$ cat config.mk
export PLATFORM = ihp-sg13g2
export DESIGN_NAME = slide_tick_gen_flat
export DESIGN_NICKNAME = d
export VERILOG_FILES = /design/src/rtl/slide_tick_if.sv /design/src/rtl/slide_tick_gen.sv /design/src/flat_wrapper.sv
export SDC_FILE = /design/constraint.sdc
export NUM_CORES = 1
export LEC_CHECK = 0
export ABC_CLOCK_PERIOD_IN_PS = 4000
export BUFFER_PORTS_ARGS = -buffer_cell sg13g2_buf_2
export CAP_MARGIN = 15
export CELL_PAD_IN_SITES_DETAIL_PLACEMENT = 1
export CELL_PAD_IN_SITES_GLOBAL_PLACEMENT = 2
export CORE_ASPECT_RATIO = 0.9
export CORE_MARGIN = 30
export CORE_UTILIZATION = 44
export CTS_CLUSTER_SIZE = 5
export DETAILED_ROUTE_END_ITERATION = 8
export MAX_ROUTING_LAYER = Metal4
export PLACE_DENSITY = 0.95
export SYNTH_ARGS = -nofsm -noshare
export SYNTH_HDL_FRONTEND = slang
export SYNTH_SLANG_ARGS = --single-unit
$ cat constraint.sdc
create_clock -name clk -period 4 [get_ports clk]
set_input_delay 1.2 -clock clk [delete_from_list [all_inputs] [get_ports clk]]
set_output_delay 1.2 -clock clk [all_outputs]
set_load 0.005 [all_outputs]
$ cat src/rtl/slide_tick_if.sv
// Control and status bundle between the slide tick generator and its user.
// Handshake: en is a level (run/pause); limit_load and step are single-cycle
// request pulses sampled on the rising clock edge, with no ready/acknowledge;
// tick and wrap are single-cycle pulses, and limit_pend is a level.
interface slide_tick_if #(
  parameter int CNT_W = 25,
  parameter int POS_W = 5
);
  logic             en;
  logic             dir;
  logic [CNT_W-1:0] limit_in;
  logic             limit_load;
  logic             step;
  logic             tick;
  logic [POS_W-1:0] pos;
  logic             wrap;
  logic             limit_pend;

  modport master (
    output en, dir, limit_in, limit_load, step,
    input  tick, pos, wrap, limit_pend
  );

  modport slave (
    input  en, dir, limit_in, limit_load, step,
    output tick, pos, wrap, limit_pend
  );
endinterface

$ cat src/rtl/slide_tick_gen.sv
// Runtime-programmable tick divider with pause/step control and a wrapping
// slide position. A new limit loaded while running waits in a shadow
// register until the next tick boundary, so the current period is never cut.
module slide_tick_gen #(
  parameter int CNT_W         = 25,
  parameter int DEFAULT_LIMIT = 16666666,
  parameter int POS_W         = 5,
  parameter int POS_MAX       = 15
) (
  input  logic        clk,
  input  logic        rst,
  slide_tick_if.slave bus,
  output logic        fsm_state
);

  typedef enum logic {RUN = 1'b0, PAUSED = 1'b1} state_t;

  localparam logic [CNT_W-1:0] LIM_RST  = CNT_W'(DEFAULT_LIMIT);
  localparam logic [CNT_W-1:0] LIM_ONE  = CNT_W'(1);
  localparam logic [POS_W-1:0] POS_LAST = POS_W'(POS_MAX);
  localparam logic [POS_W-1:0] POS_ONE  = POS_W'(1);

  state_t           state, state_n;
  logic [CNT_W-1:0] count, count_n;
  logic [CNT_W-1:0] active_lim, active_n;
  logic [CNT_W-1:0] shadow_lim, shadow_n;
  logic [POS_W-1:0] pos_q, pos_n;
  logic             tick_q, tick_n;
  logic             wrap_q, wrap_n;
  logic             pend_q, pend_n;
  logic             tick_ev;
  logic [CNT_W-1:0] eff_lim;
  logic [CNT_W-1:0] last_cnt;

  // A programmed limit of 0 behaves as 1 (tick every cycle).
  assign eff_lim  = (active_lim == '0) ? LIM_ONE : active_lim;
  assign last_cnt = eff_lim - LIM_ONE;

  // State register and all datapath registers.
  always_ff @(posedge clk or negedge rst) begin
    if (!rst) begin
      state      <= RUN;
      count      <= '0;
      active_lim <= LIM_RST;
      shadow_lim <= '0;
      pos_q      <= '0;
      tick_q     <= 1'b0;
      wrap_q     <= 1'b0;
      pend_q     <= 1'b0;
    end else begin
      state      <= state_n;
      count      <= count_n;
      active_lim <= active_n;
      shadow_lim <= shadow_n;
      pos_q      <= pos_n;
      tick_q     <= tick_n;
      wrap_q     <= wrap_n;
      pend_q     <= pend_n;
    end
  end

  // Next state: en decides the behaviour of this edge, so a tick that would
  // fall on the edge where en drops is suppressed, and resuming counts at once.
  always_comb begin
    state_n  = bus.en ? RUN : PAUSED;
    count_n  = count;
    active_n = active_lim;
    shadow_n = shadow_lim;
    pos_n    = pos_q;
    tick_n   = 1'b0;
    wrap_n   = 1'b0;
    pend_n   = pend_q;
    tick_ev  = 1'b0;

    case (state_n)
      RUN: begin
        if (count == last_cnt) begin
          count_n = '0;
          tick_ev = 1'b1;
        end else begin
          count_n = count + LIM_ONE;
        end
      end
      PAUSED: begin
        if (bus.step || bus.limit_load) count_n = '0;
        tick_ev = bus.step;
      end
      default: ;
    endcase

    // A load adopts immediately on a tick edge or while paused; otherwise it
    // parks in the shadow register (last load wins) until the next boundary.
    if (bus.limit_load) begin
      shadow_n = bus.limit_in;
      if (tick_ev || state_n == PAUSED) begin
        active_n = bus.limit_in;
        pend_n   = 1'b0;
      end else begin
        pend_n   = 1'b1;
      end
    end else if (tick_ev && pend_q) begin
      active_n = shadow_lim;
      pend_n   = 1'b0;
    end

    // Position moves only on tick edges; dir is not looked at otherwise.
    if (tick_ev) begin
      tick_n = 1'b1;
      if (bus.dir) begin
        if (pos_q == '0) begin
          pos_n  = POS_LAST;
          wrap_n = 1'b1;
        end else begin
          pos_n  = pos_q - POS_ONE;
        end
      end else begin
        if (pos_q >= POS_LAST) begin
          pos_n  = '0;
          wrap_n = 1'b1;
        end else begin
          pos_n  = pos_q + POS_ONE;
        end
      end
    end
  end

  assign bus.tick       = tick_q;
  assign bus.pos        = pos_q;
  assign bus.wrap       = wrap_q;
  assign bus.limit_pend = pend_q;
  assign fsm_state      = state;

endmodule

$ cat src/flat_wrapper.sv
// flat-port wrapper written by rule: the top's interface ports become plain ports
module slide_tick_gen_flat 
#(
  parameter int CNT_W         = 25,
  parameter int DEFAULT_LIMIT = 16666666,
  parameter int POS_W         = 5,
  parameter int POS_MAX       = 15
)
  (clk, rst, fsm_state, bus_en, bus_dir, bus_limit_in, bus_limit_load, bus_step, bus_tick, bus_pos, bus_wrap, bus_limit_pend);
  slide_tick_if #(.CNT_W(CNT_W), .POS_W(POS_W)) bus_i ();
  input  logic clk;
  input  logic rst;
  output logic fsm_state;
  input wire logic [$bits(bus_i.en)-1:0] bus_en;
  input wire logic [$bits(bus_i.dir)-1:0] bus_dir;
  input wire logic [$bits(bus_i.limit_in)-1:0] bus_limit_in;
  input wire logic [$bits(bus_i.limit_load)-1:0] bus_limit_load;
  input wire logic [$bits(bus_i.step)-1:0] bus_step;
  output wire logic [$bits(bus_i.tick)-1:0] bus_tick;
  output wire logic [$bits(bus_i.pos)-1:0] bus_pos;
  output wire logic [$bits(bus_i.wrap)-1:0] bus_wrap;
  output wire logic [$bits(bus_i.limit_pend)-1:0] bus_limit_pend;
  assign bus_i.en = bus_en;
  assign bus_i.dir = bus_dir;
  assign bus_i.limit_in = bus_limit_in;
  assign bus_i.limit_load = bus_limit_load;
  assign bus_i.step = bus_step;
  assign bus_tick = bus_i.tick;
  assign bus_pos = bus_i.pos;
  assign bus_wrap = bus_i.wrap;
  assign bus_limit_pend = bus_i.limit_pend;
  slide_tick_gen #(.CNT_W(CNT_W), .DEFAULT_LIMIT(DEFAULT_LIMIT), .POS_W(POS_W), .POS_MAX(POS_MAX)) u_core (.clk(clk), .rst(rst), .bus(bus_i), .fsm_state(fsm_state));
endmodule
### Yosys cells after proc, flatten, opt, wreduce, memory -nomap -nowiden

Index checks and enable logic that the tools add are counted.

* input bits: 31
* logic and storage cells: 44
* register bits: 84
* output and inout port bits: 9

* order comparisons: 1
* add/subtract/negate cells: 4
* reduce and logical (&&, ||, !) cells: 7
* equality and inequality tests: 3
* multiplexer cells: 21

Operators by type and width (number)
* $mux W25: 6
* $pmux W25 S2: 1
* $add A25 B1 Y25 const B: 1
* $eq A25 B25 Y1: 1
* $logic_not A25 Y1: 1
* $sub A25 B1 Y25 const B: 1
* $mux W5: 3
* $mux W1: 10
* $add A5 B1 Y5 const B: 1
* $ge A5 B4 Y1 const B: 1
* $logic_not A5 Y1: 1
* $sub A5 B1 Y5 const B: 1
* $logic_or A1 B1 Y1: 2
* $ne A2 B1 Y1 const B: 1
* $ne A2 B2 Y1 const B: 1
* $pmux W1 S2: 1
* $reduce_and A2 Y1: 1
* $reduce_bool A2 Y1: 1
* $logic_and A1 B1 Y1: 1

### Logic depth before layout (Yosys ltp)

Gate-level depths: netlist of the first run.

* word-level depth: 9
* gate-level depth with buffers: 15
* mapped depth without buffers: 9

### Worst setup path before layout of the first run

Ideal clock, no wire load.

* kind: input port to flip-flop
* start: input port bus_limit_load
* end: register u_core.count[24]
* path slack: 1.280 ns
* path buffers: 3
* stages: 11
* data arrival time: 2.598 ns
* required time: 3.878 ns
* setup time: 0.122 ns
* path through: buf_1 > or3_1 > buf_1 > nand4_1 > or2_1 > buf_1 > nor4_2 > and4_1 > nand3_1 > xor2_1 > nor2_1

* cells in the longest elaborated chain, start to end: 2

RTL lines
* start, declared: line flat_wrapper.sv:17 `input wire logic [$bits(bus_i.limit_load)-1:0] bus_limit_load;`
* $logic_or A1 B1 Y1: line slide_tick_gen.sv:85 `if (bus.step || bus.limit_load) count_n = '0;`
* $ne A2 B2 Y1 (no source line)
* end signal, assigned: line slide_tick_gen.sv:52 `count <= count_n;`
* end, declared: line slide_tick_gen.sv:24 `logic [CNT_W-1:0] count, count_n;`

No other way between the ends.
A chain may end at the register's enable or synchronous reset.

### Worst setup path in the final report of the first run

* start: register u_core.active_lim[4]
* end: register u_core.active_lim[12]

* cells in the longest elaborated chain, start to end: 9
* elaborated cells between the ends (all ways): 11
* classes of those cells: add/sub (1); eq/ne (2); mux (3); reduce/logical (5)

RTL lines
* start, declared: line slide_tick_gen.sv:25 `logic [CNT_W-1:0] active_lim, active_n;`
* start signal, assigned: line slide_tick_gen.sv:53 `active_lim <= active_n;`
* $logic_not A25 Y1: line slide_tick_gen.sv:36 `assign eff_lim = (active_lim == '0) ? LIM_ONE : active_lim;`
* $mux W25 (*): line slide_tick_gen.sv:36
* $sub A25 B1 Y25 (*): line slide_tick_gen.sv:37 `assign last_cnt = eff_lim - LIM_ONE;`
* $eq A25 B25 Y1 (*): line slide_tick_gen.sv:77 `if (count == last_cnt) begin`
* $mux W1 (*): line slide_tick_gen.sv:77
* $pmux W1 S2 (*): line slide_tick_gen.sv:75 `case (state_n)`
* $logic_or A1 B1 Y1 or $logic_and A1 B1 Y1 (tied branches): line slide_tick_gen.sv:95, slide_tick_gen.sv:101
* $ne A2 B1 Y1 (no source line) or $reduce_bool A2 Y1 (tied branches)
* $reduce_and A2 Y1 (no source line) (*)

Every way passes the cells marked *; elsewhere a longest branch is shown, timed or not.

==> results.txt, run 1 <==
synthesized cell area = 9190 µm²
CP Max Fanout = 8
Final Skew = 0.00791 ns
Static Leak = 664 nW
Max Cap Viol = 0
site row count = 36
unrepaired setup endpoints after global routing = no
number of buffers created by CTS = 17
clock sinks = 84
Slowest-stage cell, CP = a221oi_1
gr usage total = 8.66%
ANT nets after route = 0
Worst Setup EP = u_core.active_lim[12]
vias in the first global route = 4347
Die X = 212 µm
Final Power = 2.62 mW
Yosys cell types = 34
CTS clk-pin slew, worst paths = 0.03 ns
Nets = 624
list of most frequent post-synthesis cells = 84 x dfrbpq_1, 45 x mux2_1, 45 x nor2_1
Mean Syn Cell Area = 16.7 µm²
CTS Root Buffer Type = buf_8
# IOs = 40
largest area contributor in the netlist = dfrbpq_1
Largest delay share family, worst path = simple AND/OR/NAND/NOR gates
YS warnings = 1
sequence of cells on the critical path = nand2b_1, nor3_2, buf_1, nand4_1, a22oi_1, and4_1, and4_1, nand4_1, a221oi_1, buf_1, mux2_1
Die Y = 197 µm
fmax = 0.320 GHz
Setup Crit Path Kind = flop to flop
Min-Delay Path Class = flop to flop
htree depth = 4
max-fanout violation count = 1
Post-Synthesis Cells = 552
first-pass GRT wire length = 30.4 mm
final setup TNS = 0 ns
Post-CTS Resized = 0
Hold Vio Cnt, Final = 0
sequential share of the synthesized area = 44.8%
vias after detailed routing = 4197
Core ar. = 20600 µm²
WP data required = 4.18 ns
hold_sp = u_core.shadow_lim[9]
DRT Pass-1 Iters = 4
flops & latches, synth = 84
Critical Path Stages = 11
crit end category = flop
Power Dens Cells = 260 nW/µm²
syn nets = 583
clock tree from TritonCTS = done
gr ovfl total = 0
worst vdd ir = 3.18 mV
Post-synth top flop = dfrbpq_1
Filler cells = 1379
status = finished with violations
worst stage delay on the critical path = 0.41 ns
Final Critical Period = 3.12 ns
initial core utilization = 44.5%
R2R setup slack = 0.88 ns
ant diodes = 0
Worst Setup SP = u_core.active_lim[4]
DIE AREA = 41900 µm²
initial antenna violation count = 0
reg2reg start = u_core.active_lim[4]
Detailed Route Iter0 Violations = 216
critical path arrival = 3.30 ns
CP bufs+invs = 2
HPWL Detailed = 15.2 mm
R2R depth = 11
failing checks = max-fanout violations
Skew-Pair Late Insertion Delay = 0.30 ns
final setup vio count = 0
Post-CTS Repair Setup Buffers = 0
Final GP Congestion = 0.635
post-synth top area share = 44.8%
worst-margin pin slew = 0.394 ns
fin crit share = 78.1%
endpoint of the worst register-to-register path = u_core.active_lim[12]
largest net degree at the start of global routing = 17
max-slew violation count = 0
tapcell count = 0
Total Wirelength = 19.3 mm
Clock Path Buffers = 2
most common cell in the netlist = dfrbpq_1
WL/cell = 32.1 µm
Relative slew margins = 84.3%
DR vias/cell = 6.96
hold_buf cts = 0
drt drc = 0
ratio of cells with drive above 1 in the final layout = 10.3%
synth top area cells = dfrbpq_1 45%, mux2_1 8.9%, xor2_1 4.1%, nor2_1 3.6%, xnor2_1 3.5%
Area Overhead vs Synth = 9.37%
Startpoint Class = flop
quantity of I/O buffers inserted on ports = 39
==> metal layers <==
| layer | up-vias | global-route usage (%) | routed length (µm) |
|---|---|---|---|
| Metal4 | 0 | 0 | 445 |
| Metal3 | 95 | 9.95 | 8680 |
| Metal5 | - | - | 0 |
| Metal2 | 2038 | 15.7 | 10200 |
| Metal1 | 2064 | - | - |
==> per-stage QoR <==
stage	area (µm²)	setup WS (ns)	cells	utilization, %	hold slack (ns)
2_1_floorplan	9190	1.28	552	-	0.293
3_3_place_gp	9240	1.15	574	44.8	0.312
3_5_place_dp	9240	0.924	574	44.8	0.319
4_1_cts	10100	0.905	603	48.7	0.329
5_1_grt	10100	0.609	603	48.7	0.338
6_report	10100	0.876	603	48.7	0.324
==> layout by cell type (no fill, tap or decap), drive strengths merged <==
cell type | synthesis | final
buf | 46 | 85
dfrbpq | 84 | 84
nor2 | 46 | 46
mux2 | 45 | 45
inv | 31 | 43
nand2 | 30 | 30
a21oi | 26 | 26
xor2 | 26 | 26
nand4 | 25 | 25
o21ai | 23 | 23
xnor2 | 22 | 22
nand3 | 18 | 18
nor3 | 18 | 18
and2 | 16 | 16
nor4 | 15 | 15
nor2b | 14 | 14
and4 | 13 | 13
nand2b | 10 | 10
a22oi | 9 | 9
nand3b | 8 | 8
or2 | 7 | 7
or3 | 6 | 6
a221oi | 6 | 6
a21o | 3 | 3
and3 | 3 | 3
or4 | 2 | 2
==> worst min-delay path by stage <==
stage                     depth (start not counted)                     to
after global routing                              1  u_core.shadow_lim[13]
after global placement                            1   u_core.shadow_lim[9]
after floorplan                                   2  u_core.shadow_lim[23]
after CTS                                         2   u_core.shadow_lim[3]
final                                             1   u_core.shadow_lim[9]
after detailed placement                          1   u_core.shadow_lim[9]
==> cell type report <==
class,instances,area [µm²],area share (%)
Multi-Input combinational cell,391,4390,43.7
Sequential cell,84,4120,40.9
Clock buffer,17,749,7.45
Timing Repair Buffer,68,566,5.63
Inverter,31,169,1.68
Clock inverter,12,65.3,0.650
==> kinds of logic (layout without fill, tap and decap cells) <==
kind of cell	count (synthesis)	after routing	share of synthesized area (%)
buf+inv	77	128	7.48
simple gates	231	231	24.0
mux	45	45	8.88
xor+xnor	48	48	7.58
flops	84	84	44.8
compound gates	67	67	7.26
==> where the power goes <==
part | internal [mW] | switching (mW)
combinational | 0.181 | 0.208
clock | 0.607 | 0.278
sequential | 1.26 | 0.0867
==> sequential cells by signal, summed over array words and instances, names as in the netlist <==
name / flops
u_core.count: 25
u_core.bus.wrap: 1
u_core.active_lim: 25
u_core.bus.pos: 5
u_core.bus.limit_pend: 1
u_core.fsm_state: 1
u_core.bus.tick: 1
u_core.shadow_lim: 25
(Power assumes the default switching activity.)
==> inputs of run 2 (changes only) <==
--- a/config.mk
+++ b/config.mk
@@ -5,18 +5,18 @@
 export SDC_FILE = /design/constraint.sdc
 export NUM_CORES = 1
 export LEC_CHECK = 0
-export ABC_CLOCK_PERIOD_IN_PS = 4000
+export ABC_CLOCK_PERIOD_IN_PS = 3200
 export BUFFER_PORTS_ARGS = -buffer_cell sg13g2_buf_2
 export CAP_MARGIN = 15
 export CELL_PAD_IN_SITES_DETAIL_PLACEMENT = 1
 export CELL_PAD_IN_SITES_GLOBAL_PLACEMENT = 2
 export CORE_ASPECT_RATIO = 0.9
 export CORE_MARGIN = 30
-export CORE_UTILIZATION = 44
+export CORE_UTILIZATION = 41
 export CTS_CLUSTER_SIZE = 5
 export DETAILED_ROUTE_END_ITERATION = 8
 export MAX_ROUTING_LAYER = Metal4
-export PLACE_DENSITY = 0.95
+export PLACE_DENSITY = 0.9
 export SYNTH_ARGS = -nofsm -noshare
 export SYNTH_HDL_FRONTEND = slang
 export SYNTH_SLANG_ARGS = --single-unit
==> constraint.sdc (replaced) <==
create_clock -name clk -period 3.2 [get_ports clk]
set_input_delay 0.96 -clock clk [delete_from_list [all_inputs] [get_ports clk]]
set_output_delay 0.96 -clock clk [all_outputs]
set_load 0.005 [all_outputs]
==> results.txt, run 2 (synthesis results as in run 1) <==
WP data required = 3.38 ns (-0.80 ns)
Die X = 218 µm (+2.6%)
Nets = 630 (+0.96%)
final setup vio count = 0 (unchanged)
Static Leak = 742 nW (+12%)
Slowest-stage cell, CP = nand4_1
DR vias/cell = 6.76 (-2.9%)
Post-CTS Repair Setup Buffers = 0 (unchanged)
drt drc = 0 (unchanged)
number of buffers created by CTS = 17 (unchanged)
Area Overhead vs Synth = 9.95%
first-pass GRT wire length = 29.8 mm (-2.1%)
Setup Crit Path Kind = flop to flop
worst stage delay on the critical path = 0.32 ns (-0.09 ns)
CP Max Fanout = 8 (unchanged)
worst slack at placement = 0.350 ns (-0.574 ns)
busiest grt layer = Metal2
Post-CTS Resized = 0 (unchanged)
gr ovfl total = 0 (unchanged)
initial antenna violation count = 0 (unchanged)
status = finished with violations
worst vdd ir = 11.5 mV (+260%)
ANT nets after route = 0 (unchanged)
Skew-Pair Late Insertion Delay = 0.30 ns (about the same)
vias in the first global route = 4419 (+1.7%)
Startpoint Class = flop
hold_buf cts = 0 (unchanged)
Filler cells = 1503 (+9.0%)
CP bufs+invs = 3 (+1)
max-slew violation count = 0 (unchanged)
ratio of cells with drive above 1 in the final layout = 10.5% (+0.23 points)
tapcell count = 0 (unchanged)
Final Cell Area = 10100 µm² (+0.52%)
Final GP Congestion = 0.631 (-0.61%)
Die Y = 202 µm (+2.5%)
site row count = 37 (+2.8%)
crit end category = flop
htree depth = 4 (unchanged)
quantity of I/O buffers inserted on ports = 39 (unchanged)
Relative slew margins = 85.2% (+0.93 points)
HPWL Detailed = 15.0 mm (-0.97%)
Worst Setup SP = u_core.active_lim[14]
clock tree from TritonCTS = done
Final Skew = 0.00885 ns (+0.000942 ns)
Clock Path Buffers = 2 (unchanged)
Min-Delay Path Class = flop to flop
Largest delay share family, worst path = simple AND/OR/NAND/NOR gates
Power Dens Cells = 324 nW/µm² (+25%)
commonest non-fill, non-tap cell in the layout = dfrbpq_1
CTS Root Buffer Type = buf_8
Final Critical Period = 2.90 ns (-0.221 ns)
vias after detailed routing = 4117 (-1.9%)
initial core utilization = 41.8% (-2.8 points)
ant diodes = 0 (unchanged)
# IOs = 40 (unchanged)
reg2reg start = u_core.active_lim[14]
Final Power = 3.28 mW (+25%)
failing checks = max-fanout violations
clock sinks = 84 (unchanged)
unrepaired setup endpoints after global routing = no
fin crit share = 90.7% (+13 points)
CTS clk-pin slew, worst paths = 0.03 ns (about the same)
critical path arrival = 3.09 ns (-0.21 ns)
Max Cap Viol = 0 (unchanged)
Hold Vio Cnt, Final = 0 (unchanged)
Total Wirelength = 19.0 mm (-1.6%)
final setup TNS = 0 ns (unchanged)
fmax = 0.344 GHz (+7.6%)
GRT Metal3 Usage = 9.70% (-0.25 points)
Detailed Route Iter0 Violations = 161 (-25%)
worst setup margin = 0.297 ns (-0.579 ns)
fin util = 45.9% (-2.8 points)
placed cell areas = 9290 µm² (+0.57%)
max-fanout violation count = 1 (unchanged)
largest net degree at the start of global routing = 17 (unchanged)
WL/cell = 31.2 µm (-2.6%)
hold_sp = u_core.shadow_lim[0]
commonest non-fill, non-tap cells in the layout = 84 x dfrbpq_1, 45 x mux2_1, 45 x nor2_1, 43 x inv_1, 41 x buf_2
worst-margin pin slew = 0.370 ns (-0.0234 ns)
gr usage total = 7.98% (-0.68 points)
grt Metal4 use = 0.0292% (+0.029 points)
DIE AREA = 44000 µm² (+5.1%)
Metal2 global-route usage = 13.8% (-1.9 points)
sequence of cells on the critical path = nand3b_1, nor4_2, buf_1, nand4_1, a22oi_1, and4_1, and4_1, nand4_1, a221oi_1, buf_4, buf_1, mux2_1
Core ar. = 22000 µm² (+6.7%)
DRT Pass-1 Iters = 4 (unchanged)
biggest regs = u_core.active_lim (25), u_core.count (25), u_core.shadow_lim (25)
-- run 2: cell count changes in the layout (fill, tap and decap cells not counted) --
| cell | delta |
|---|---|
| buf_1 | +4 |
| buf_4 | +1 |
| buf_2 | +1 |
-- run 2: final cells by class --
type | count | area, µm² | share of cell area (%)
multi-input combinational | 391 | 4390 | 43.4
sequential | 84 | 4120 | 40.7
clock buffer | 17 | 749 | 7.41
timing repair buffer | 74 | 619 | 6.12
inverter | 31 | 169 | 1.67
clock inverter | 12 | 65.3 | 0.646
-- run 2: stage by stage --
step	hold slack (ns)	instances
after global routing	0.330	609
after detailed placement	0.314	580
final	0.325	609
after global placement	0.315	580
after CTS	0.326	609
after floorplan	0.293	552
-- run 2: power breakdown --
part	switching, mW	internal, mW	total [mW]
registers	0.104	1.57	1.67
clock network	0.347	0.759	1.11
logic	0.264	0.231	0.495
-- run 2: routing by layer --
layer,vias to the layer above,wire (µm)
Metal5,-,0
Metal4,0,305
Metal3,71,8840
Metal2,1966,9880
Metal1,2080,-
-- run 2: final timing paths --
kind	slack, ns	cells past startpoint	endpoint
min in group asynchronous	0.88	1	u_core.shadow_lim[8]
worst min-delay path	0.32	1	u_core.shadow_lim[0]
max in group asynchronous	1.59	4	u_core.bus.pos[4]
worst max-delay path	0.30	12	u_core.active_lim[9]
worst min register to register	0.32	1	u_core.shadow_lim[0]
worst max register to register	0.30	12	u_core.active_lim[9]
==> inputs of run 3 (changes only) <==
--- a/config.mk
+++ b/config.mk
@@ -15,6 +15,7 @@
 export CORE_UTILIZATION = 41
 export CTS_CLUSTER_SIZE = 5
 export DETAILED_ROUTE_END_ITERATION = 8
+export GPL_TIMING_DRIVEN = 0
 export MAX_ROUTING_LAYER = Metal4
 export PLACE_DENSITY = 0.9
 export SYNTH_ARGS = -nofsm -noshare
==> results.txt, run 3 (synthesis results as in run 1) <==
Metal2 Routed Length = 10.3 mm (+4.5%)
Worst Setup SP = u_core.active_lim[12]
Total Wirelength = 19.9 mm (+4.9%)
WP data required = 3.38 ns (about the same)
worst-margin pin slew = 0.357 ns (-0.0137 ns)
Final Cell Area = 10600 µm² (+4.4%)
ant diodes = 0 (unchanged)
Static Leak = 722 nW (-2.8%)
placed cell areas = 9740 µm² (+4.8%)
worst setup margin = 0.227 ns (-0.0703 ns)
Relative slew margins = 85.8% (+0.55 points)
Final Critical Period = 2.97 ns (+0.0703 ns)
commonest non-fill, non-tap cells in the layout = 84 x dfrbpq_1, 57 x buf_1, 45 x mux2_1, 45 x buf_2, 45 x nor2_1
Max Cap Viol = 0 (unchanged)
Final Hold Slack = 0.322 ns (-0.00261 ns)
top routing layer used = Metal4
tapcell count = 0 (unchanged)
Nets = 668 (+6.0%)
Hold Vio Cnt, Final = 0 (unchanged)
Core ar. = 22000 µm² (unchanged)
cell count after placement = 618 (+6.6%)
WL/cell = 30.8 µm (-1.3%)
gr ovfl total = 0 (unchanged)
CTS clk-pin slew, worst paths = 0.03 ns (about the same)
Final Power = 3.32 mW (+1.5%)
status = finished with violations
# IOs = 40 (unchanged)
Startpoint Class = flop
Power Dens Cells = 315 nW/µm² (-2.8%)
max-slew violation count = 0 (unchanged)
Post-CTS Resized = 0 (unchanged)
fin crit share = 92.9% (+2.2 points)
drt drc = 0 (unchanged)
Area Overhead vs Synth = 14.8%
hold_buf cts = 0 (unchanged)
gr usage total = 8.39% (+0.41 points)
final setup TNS = 0 ns (unchanged)
HPWL Detailed = 15.9 mm (+5.7%)
DRT Pass-1 Iters = 4 (unchanged)
DR vias/cell = 6.48 (-4.1%)
clock tree from TritonCTS = done
Final Skew = 0.00989 ns (+0.00104 ns)
worst slack at placement = 0.264 ns (-0.0858 ns)
crit end category = flop
final non-filler cell total = 647 (+6.2%)
reg2reg start = u_core.active_lim[12]
failing checks = max-fanout violations
Skew-Pair Late Insertion Delay = 0.30 ns (about the same)
fmax = 0.336 GHz (-2.4%)
Detailed Route Iter0 Violations = 276 (+71%)
Min-Delay Path Class = flop to flop
unrepaired setup endpoints after global routing = no
biggest regs = u_core.active_lim (25), u_core.count (25), u_core.shadow_lim (25)
site row count = 37 (unchanged)
Metal3 WL = 9.04 mm (+2.3%)
ratio of cells with drive above 1 in the final layout = 11.9% (+1.4 points)
quantity of I/O buffers inserted on ports = 37 (-5.1%)
first-pass GRT wire length = 31.2 mm (+4.7%)
Clock Path Buffers = 2 (unchanged)
Final GP Congestion = 0.613 (-2.8%)
Post-CTS Repair Setup Buffers = 0 (unchanged)
htree depth = 4 (unchanged)
initial core utilization = 41.8% (unchanged)
Metal4 wire length = 583 µm (+91%)
Setup Crit Path Kind = flop to flop
CP Max Fanout = 8 (unchanged)
initial antenna violation count = 0 (unchanged)
commonest non-fill, non-tap cell in the layout = dfrbpq_1
Die X = 218 µm (unchanged)
CTS Root Buffer Type = buf_8
DIE AREA = 44000 µm² (unchanged)
ANT nets after route = 0 (unchanged)
max-fanout violation count = 1 (unchanged)
number of buffers created by CTS = 17 (unchanged)
Die Y = 202 µm (unchanged)
vias in the first global route = 4573 (+3.5%)
clock sinks = 84 (unchanged)
largest net degree at the start of global routing = 17 (unchanged)
worst vdd ir = 3.69 mV (-68%)
fin util = 47.9% (+2.0 points)
vias after detailed routing = 4195 (+1.9%)
final setup vio count = 0 (unchanged)
critical path arrival = 3.15 ns (+0.06 ns)
hold_sp = u_core.shadow_lim[4]
==> run 3: critical path, stage by stage (launching register included) <==
cell and delay (ns):
dfrbpq_1 0.25, nand3b_1 0.23, nor4_2 0.17, buf_8 0.12, buf_1 0.16, nand2_1 0.20, a21o_1 0.20, a221oi_1 0.17
and4_1 0.20, nand4_1 0.13, buf_4 0.13, a221oi_1 0.19, buf_8 0.16, buf_16 0.08, buf_1 0.25, mux2_1 0.23
==> run 3: path summary, 6_finish.rpt <==
| check | to | slack, ns | cells after the start |
|---|---|---|---|
| setup / recovery | u_core.active_lim[15] | 0.23 | 15 |
| hold / removal | u_core.shadow_lim[4] | 0.32 | 1 |
| setup reg to reg | u_core.active_lim[15] | 0.23 | 15 |
| hold reg to reg | u_core.shadow_lim[4] | 0.32 | 1 |
| max in group asynchronous | u_core.shadow_lim[11] | 1.37 | 5 |
| min in group asynchronous | u_core.count[9] | 1.28 | 3 |
==> run 3: final cells by class <==
type | instances | area (µm²)
fill | 1484 | 11500
multi-input combinational | 391 | 4390
sequential | 84 | 4120
clock buffer | 17 | 749
timing repair buffer | 66 | 546
buffer | 46 | 519
inverter | 31 | 169
clock inverter | 12 | 65.3
==> run 3: routing by layer <==
layer	global-route usage (%)	vias to the layer above
Metal5	-	-
Metal2	14.8	1953
Metal1	-	2151
Metal4	0.00974	0
Metal3	9.97	91
==> run 3: power breakdown <==
group,total (mW),internal (mW),switching [mW]
clock,1.10,0.759,0.344
sequential,1.65,1.57,0.0787
combinational,0.572,0.266,0.306
total,3.32,2.60,0.729
